### src/rtl/alu_res_station.sv
// ALU reservation station: in-order age queue with CDB wakeup, oldest-ready select
// and a registered issue port toward the single-cycle ALU.
package alu_res_station_pkg;
    localparam logic [6:0]  OP_AUIPC = 7'b0010111;
    localparam int unsigned RS_TAG_W = 8;
    localparam int unsigned RS_ROB_W = 8;

    typedef struct packed {
        logic                alu_output_valid;
        logic [6:0]          opcode;
        logic [2:0]          funct3;
        logic [6:0]          funct7;
        logic [31:0]         pc;
        logic [32:0]         imm_val;
        logic [RS_TAG_W-1:0] pr1_s;
        logic [RS_TAG_W-1:0] pr2_s;
        logic [RS_TAG_W-1:0] prd_s;
        logic [RS_ROB_W-1:0] rob_id;
        logic [31:0]         rs1_val;
        logic [31:0]         rs2_val;
    } res_station_alu_out_s;
endpackage

module alu_res_station
    import alu_res_station_pkg::*;
#(
    parameter int unsigned NO_PHY_REGS = 64,
    parameter int unsigned PHY_WIDTH   = $clog2(NO_PHY_REGS),
    parameter int unsigned DEPTH       = 8,
    parameter int unsigned ROB_WIDTH   = 5
) (
    input  logic                 clk,
    input  logic                 rst_n,
    input  logic                 flush,
    input  logic                 dispatch_valid,
    output logic                 dispatch_ready,
    input  logic [6:0]           dispatch_opcode,
    input  logic [2:0]           dispatch_funct3,
    input  logic [6:0]           dispatch_funct7,
    input  logic [31:0]          dispatch_pc,
    input  logic [32:0]          dispatch_imm_val,
    input  logic [PHY_WIDTH-1:0] dispatch_pr1_s,
    input  logic [PHY_WIDTH-1:0] dispatch_pr2_s,
    input  logic [PHY_WIDTH-1:0] dispatch_prd_s,
    input  logic                 dispatch_ps1_ready,
    input  logic                 dispatch_ps2_ready,
    input  logic [ROB_WIDTH-1:0] dispatch_rob_id,
    input  logic                 cdb_valid,
    input  logic [PHY_WIDTH-1:0] cdb_prd_s,
    output res_station_alu_out_s exec_arith_rs
);
    localparam int unsigned CNT_W = $clog2(DEPTH + 1);

    typedef struct packed {
        logic                 r1;
        logic                 r2;
        logic [6:0]           opcode;
        logic [2:0]           funct3;
        logic [6:0]           funct7;
        logic [31:0]          pc;
        logic [32:0]          imm_val;
        logic [PHY_WIDTH-1:0] pr1;
        logic [PHY_WIDTH-1:0] pr2;
        logic [PHY_WIDTH-1:0] prd;
        logic [ROB_WIDTH-1:0] rob;
    } entry_t;

    logic [DEPTH-1:0]   valid_q, valid_n;
    entry_t [DEPTH-1:0] ent_q, ent_w, ent_n;
    logic [CNT_W-1:0]   count_q, count_n, sel, wr_idx;
    logic               found, issue, accept;
    entry_t             sel_ent, new_ent;
    res_station_alu_out_s out_issue;

    assign dispatch_ready = rst_n && (count_q < CNT_W'(DEPTH)) && !flush;
    assign accept         = dispatch_valid && dispatch_ready;
    assign issue          = found && !flush;
    assign wr_idx         = issue ? count_q - 1'b1 : count_q;

    // Operand readiness at write includes a same-cycle CDB bypass.
    always_comb begin
        new_ent         = '0;
        new_ent.opcode  = dispatch_opcode;
        new_ent.funct3  = dispatch_funct3;
        new_ent.funct7  = dispatch_funct7;
        new_ent.pc      = dispatch_pc;
        new_ent.imm_val = dispatch_imm_val;
        new_ent.pr1     = dispatch_pr1_s;
        new_ent.pr2     = dispatch_pr2_s;
        new_ent.prd     = dispatch_prd_s;
        new_ent.rob     = dispatch_rob_id;
        new_ent.r1      = dispatch_ps1_ready || (dispatch_pr1_s == '0) ||
                          (dispatch_opcode == OP_AUIPC) ||
                          (cdb_valid && (cdb_prd_s == dispatch_pr1_s));
        new_ent.r2      = dispatch_ps2_ready || (dispatch_pr2_s == '0) ||
                          dispatch_imm_val[32] || (dispatch_opcode == OP_AUIPC) ||
                          (cdb_valid && (cdb_prd_s == dispatch_pr2_s));
    end

    always_comb begin
        found   = 1'b0;
        sel     = '0;
        sel_ent = '0;
        for (int unsigned i = 0; i < DEPTH; i++) begin
            if (!found && valid_q[i] && ent_q[i].r1 && ent_q[i].r2) begin
                found   = 1'b1;
                sel     = CNT_W'(i);
                sel_ent = ent_q[i];
            end
        end
    end

    always_comb begin
        ent_w = ent_q;
        for (int unsigned i = 0; i < DEPTH; i++) begin
            if (cdb_valid && valid_q[i]) begin
                if (ent_q[i].pr1 == cdb_prd_s) ent_w[i].r1 = 1'b1;
                if (ent_q[i].pr2 == cdb_prd_s) ent_w[i].r2 = 1'b1;
            end
        end
        ent_n   = ent_w;
        valid_n = valid_q;
        // Entries above the issued slot compact down; the top slot always empties.
        if (issue) begin
            for (int unsigned i = 0; i < DEPTH - 1; i++) begin
                if (CNT_W'(i) >= sel) begin
                    ent_n[i]   = ent_w[i+1];
                    valid_n[i] = valid_q[i+1];
                end
            end
            valid_n[DEPTH-1] = 1'b0;
        end
        if (accept) begin
            for (int unsigned i = 0; i < DEPTH; i++) begin
                if (CNT_W'(i) == wr_idx) begin
                    ent_n[i]   = new_ent;
                    valid_n[i] = 1'b1;
                end
            end
        end
        count_n = count_q + CNT_W'(accept) - CNT_W'(issue);
    end

    always_comb begin
        out_issue                  = '0;
        out_issue.alu_output_valid = 1'b1;
        out_issue.opcode           = sel_ent.opcode;
        out_issue.funct3           = sel_ent.funct3;
        out_issue.funct7           = sel_ent.funct7;
        out_issue.pc               = sel_ent.pc;
        out_issue.imm_val          = sel_ent.imm_val;
        out_issue.pr1_s            = RS_TAG_W'(sel_ent.pr1);
        out_issue.pr2_s            = RS_TAG_W'(sel_ent.pr2);
        out_issue.prd_s            = RS_TAG_W'(sel_ent.prd);
        out_issue.rob_id           = RS_ROB_W'(sel_ent.rob);
    end

    always_ff @(posedge clk or negedge rst_n) begin
        if (!rst_n) begin
            valid_q       <= '0;
            ent_q         <= '0;
            count_q       <= '0;
            exec_arith_rs <= '0;
        end else if (flush) begin
            valid_q                        <= '0;
            count_q                        <= '0;
            exec_arith_rs.alu_output_valid <= 1'b0;
        end else begin
            valid_q <= valid_n;
            ent_q   <= ent_n;
            count_q <= count_n;
            if (issue) exec_arith_rs <= out_issue;
            else       exec_arith_rs.alu_output_valid <= 1'b0;
        end
    end
endmodule

### config.mk
export PLATFORM = ihp-sg13g2
export DESIGN_NAME = alu_res_station
export DESIGN_NICKNAME = d
export VERILOG_FILES = /design/src/rtl/alu_res_station.sv
export SDC_FILE = /design/constraint.sdc
export NUM_CORES = 2
export LEC_CHECK = 0
export BUFFER_PORTS_ARGS = -buffer_cell sg13g2_buf_1
export CORE_UTILIZATION = 40
export DETAILED_ROUTE_END_ITERATION = 10
export GPL_TIMING_DRIVEN = 0
export RECOVER_POWER = 100
export SYNTH_ARGS = -nofsm -noshare
export SYNTH_HDL_FRONTEND = slang
export SYNTH_SLANG_ARGS = --single-unit
### constraint.sdc
create_clock -name clk -period 5.5 [get_ports clk]
set_clock_uncertainty 0.15 [all_clocks]
set_input_delay 0.825 -clock clk [delete_from_list [all_inputs] [get_ports clk]]
set_output_delay 0.825 -clock clk [all_outputs]
set_load 0.02 [all_outputs]
==> summary.md <==
| Metric | Value |
|---|---|
| Status | `finished with violations` |
| Failing checks | `max-fanout violations` |
| Crit path max-delay family | `buffers and inverters` |
| Global-route Metal3 utilization | `22.09%` |
| Seq cells post-synth | `974` |
| Max Fclk | `0.2143 GHz` |
| R2r endpoint | `exec_arith_rs[146]$_DFFE_PN0P_` |
| Wirelength, routed | `294,200 um` |
| Compound-Gate Fraction of Synth Area | `13.84%` |
| VDD IR-drop max | `5.066 mV` |
| Min Tclk post-route | `4666 ps` |
| Routed wl Metal3 | `140,200 um` |
| Total power | `0.01932 W` |
| Hold path cells | `2` |
| N_taps | `0` |
| Cell count after synthesis | `5,800` |
| Pwr/cell area | `~170 nW/um2` |
| Hold-fix buffers, CTS | `0` |
| Post-synthesis simple-gate area fraction | `between 10% and 20%` |
| Sequential-to-total area share from yosys stat | `47.71%` |
| Clk Latency, worst-skew pair | `440 ps` |
| Max-fanout violation count | `1` |
| Wl on Metal2 | `133,400 um` |
| Initial DRT Pass Iterations | `5` |
| Die H | `535.0 um` |
| Nets | `6,893` |
| Sink count of the clock tree | `974` |
| Synth Cell Area | `100,000 um2` |
| Crit path required time | `about 5600 ps` |
| GPL Wtd Cong | `around 0.5` |
| Die Width | `~540 um` |
| CTS tree | `done` |
| Port Buffers | `~110` |
| GRT Max-Usage Layer | `Metal2` |
| Hpwl dp | `229,100 um` |
| Most common cell on crit path | `buf_1` |
| Final Max Tran Viols | `0` |
| RR Startpoint | `valid_q[1]$_DFF_PN0_` |
| Worst Tran Pin Value | `809.2 ps` |
| Most common cell after layout, fill and taps aside | `buf_1` |
| Max transition margin | `67.73%` |
| Wirelength per Cell | `43.39 um` |
| Total global-route track usage | `about an eighth` |
| Clock transition at path regs | `20 ps` |
| Crit Path Class | `input pin to flop` |
| Multiplexer share of the synthesized area | `11.76%` |
| Vias/cell | `around 7.1` |
| Hold_sp | `ent_q[851]$_DFFE_PN0P_` |
| Final Setup Violations | `0` |
| Hold EP | `ent_q[851]$_DFFE_PN0P_` |
| Hold_ws | `161.3 ps` |
| Max stage delay cell, worst path | `dlygate4sd3_1` |
| Fill cell count | `14,420` |
| GR Util Metal2 | `28.72%` |
| Max Buffers Root-to-Sink | `4` |
| Worst path buffer plus inverter count | `13` |
| # rows | `131` |
| DIE AREA | `between 200,000 and 300,000 um2` |
| H-tree Lvls | `5` |
| Dpl cells | `6,601` |
| Critical path fanouts, max | `8` |
| Largest net degree at the start of global routing | `17` |
| # DRC | `0` |
| Antenna violations before repair | `8` |
| CTS Buf Count | `approximately 170` |
| Critical path's largest stage delay | `570 ps` |
| Post-synthesis xor/xnor area fraction | `1.626%` |
| IO Pins | `approximately 300` |
| Cts repair resizes | `0` |
| Pre-CTS WS | `814.0 ps` |
| Metal4 global-route usage | `1.074%` |
| Commonest cells after routing, fill and taps aside | `1,198 x buf_1, 974 x dfrbpq_1, 864 x nand2_1` |
| Area growth, synth to finish | `11.73%` |
| Static leakage | `9183 nW` |
| Layout cell share with drive strength beyond 1 | `6.976%` |
| Largest family of logic cells by synthesized area | `simple AND/OR/NAND/NOR gates` |
| Setup fix buffers added after clock tree synthesis | `0` |
| CP endpoint kind | `flop` |
| Vias in the first global route | `48,020` |
| Inserted Diodes | `0` |
| Metal4 wire len | `between 15,000 and 20,000 um` |
| Cell variety after synth | `37` |
| Final Non-Filler Cells | `6,780` |
| Via Count | `47,880` |
| Post-route setup TNS | `0 ps` |
| Unrepaired setup endpoints after global routing | `no` |
| Final Worst Setup Slack | `833.9 ps` |
| Remaining antenna violation count | `0` |
| Worst setup SP type | `input pin` |
| Overflow after GRT | `0` |
| Max Cap Viol | `0` |
| Hold WC Path Type | `flop to flop` |
| Final hold vios | `0` |
| Root buf cell | `buf_16` |
| Initial core utilization | `40.42%` |
| Worst r2r path cells | `16` |
| Ys Warns | `1` |
| Avg Inst Size Synth | `between 15 and 20 um2` |
| Detailed Route Iter0 Violations | `3,589` |
| Final worst-path cycle share | `between 80% and 90%` |
| Global-route wire length before repair | `414,500 um` |
| WP data arrival | `between 4000 and 5000 ps` |
| Critical-path cell list | `buf_1 > buf_1 > buf_1 > buf_1 > buf_1 > nand3b_1 > buf_1 > buf_1 > nor2_1 > buf_1 > and2_1 > mux2_1 > buf_1 > buf_1 > buf_1 > dlygate4sd3_1 > buf_1 > o21ai_1` |
| Total core area | `247,400 um2` |
| R2r setup slk | `1190 ps` |
## stage by stage
| stage | instance area [um2] | util (%) |
|---|---|---|
| finish | 111700 | 45.16 |
| detailed placement | 105800 | 42.77 |
| global placement | 101300 | 40.96 |
| global route | 111700 | 45.16 |
| floorplan | 100500 | - |
| CTS | 113900 | 46.02 |
## power breakdown
group | switching, W | internal [W]
clock network | 0.00236 | 0.00469
registers | 0.000326 | 0.0106
logic | 0.000684 | 0.000670
total | 0.00337 | 0.0159
## cells in the mapped netlist (all sizes together)
cell    number  share of area, %
dfrbpq     974                48
nand2      864               6.3
buf        766               9.4
a21oi      654               5.9
mux2       648                12
o21ai      550               5.0
nor2b      419               3.8
nand3      124               1.1
nand4      118               1.3
a22oi      116               1.3
a221oi     110               1.6
and2       110               1.0
or2        110               1.0
xor2        76               1.1
xnor2       36              0.52
nor2        32              0.24
nor3        27              0.25
nor4        22              0.26
and3        11              0.14
inv         10             0.054
nand2b       9             0.082
a21o         4             0.051
and4         3             0.044
nand3b       3             0.038
or3          2             0.025
or4          1             0.015
tielo        1            0.0073
## state kept, by name, indices dropped and copies added (netlist names)
signal and cells:
valid_q 8, count_q 4, exec_arith_rs 106, ent_q 856
## final cells by class
class / instances / area [um2] / share of cell area, %
Buffer: 766 / 7321 / 6.551
Inverter: 10 / 54.43 / 0.04871
Timing Repair Buffer: 730 / 5298 / 4.741
Clock inverter: 1 / 7.258 / 0.006495
Tie cell: 73 / 529.8 / 0.4741
Sequential cell: 974 / 47720 / 42.70
Clock buffer: 177 / 8029 / 7.185
Multi-Input combinational cell: 4049 / 42790 / 38.29
## logic make-up (layout without fill, tap and decap cells)
family | Yosys count | after routing
AO/OA/AOI/OAI | 1434 | 1434
XOR/XNOR | 112 | 112
buffers and inverters | 776 | 1684
flip-flops | 974 | 974
multiplexers | 648 | 648
other | 1 | 73
AND/OR/NAND/NOR | 1855 | 1855
## routing by layer
layer	up-vias	share of wire [%]
Metal5	-	0.67
Metal4	109	6.4
Metal3	2015	48
Metal2	23130	45
Metal1	22630	-
## worst min-delay path, cell delays in order (launching register included)
cell and delay, ps:
dfrbpq_1 190, nand2_1 40, o21ai_1 40
## worst max path at each step
stage                     depth (start not counted)  startpoint                              to
after CTS                                        18       rst_n          ent_q[281]$_DFFE_PN0N_
final                                            18       rst_n          ent_q[270]$_DFFE_PN0N_
after global placement                            1       rst_n  exec_arith_rs[176]$_DFFE_PN0P_
after floorplan                                   4       flush                  dispatch_ready
after detailed placement                         18       rst_n          ent_q[281]$_DFFE_PN0N_
after global routing                             18       rst_n          ent_q[265]$_DFFE_PN0N_
(Power assumes the default switching activity.)
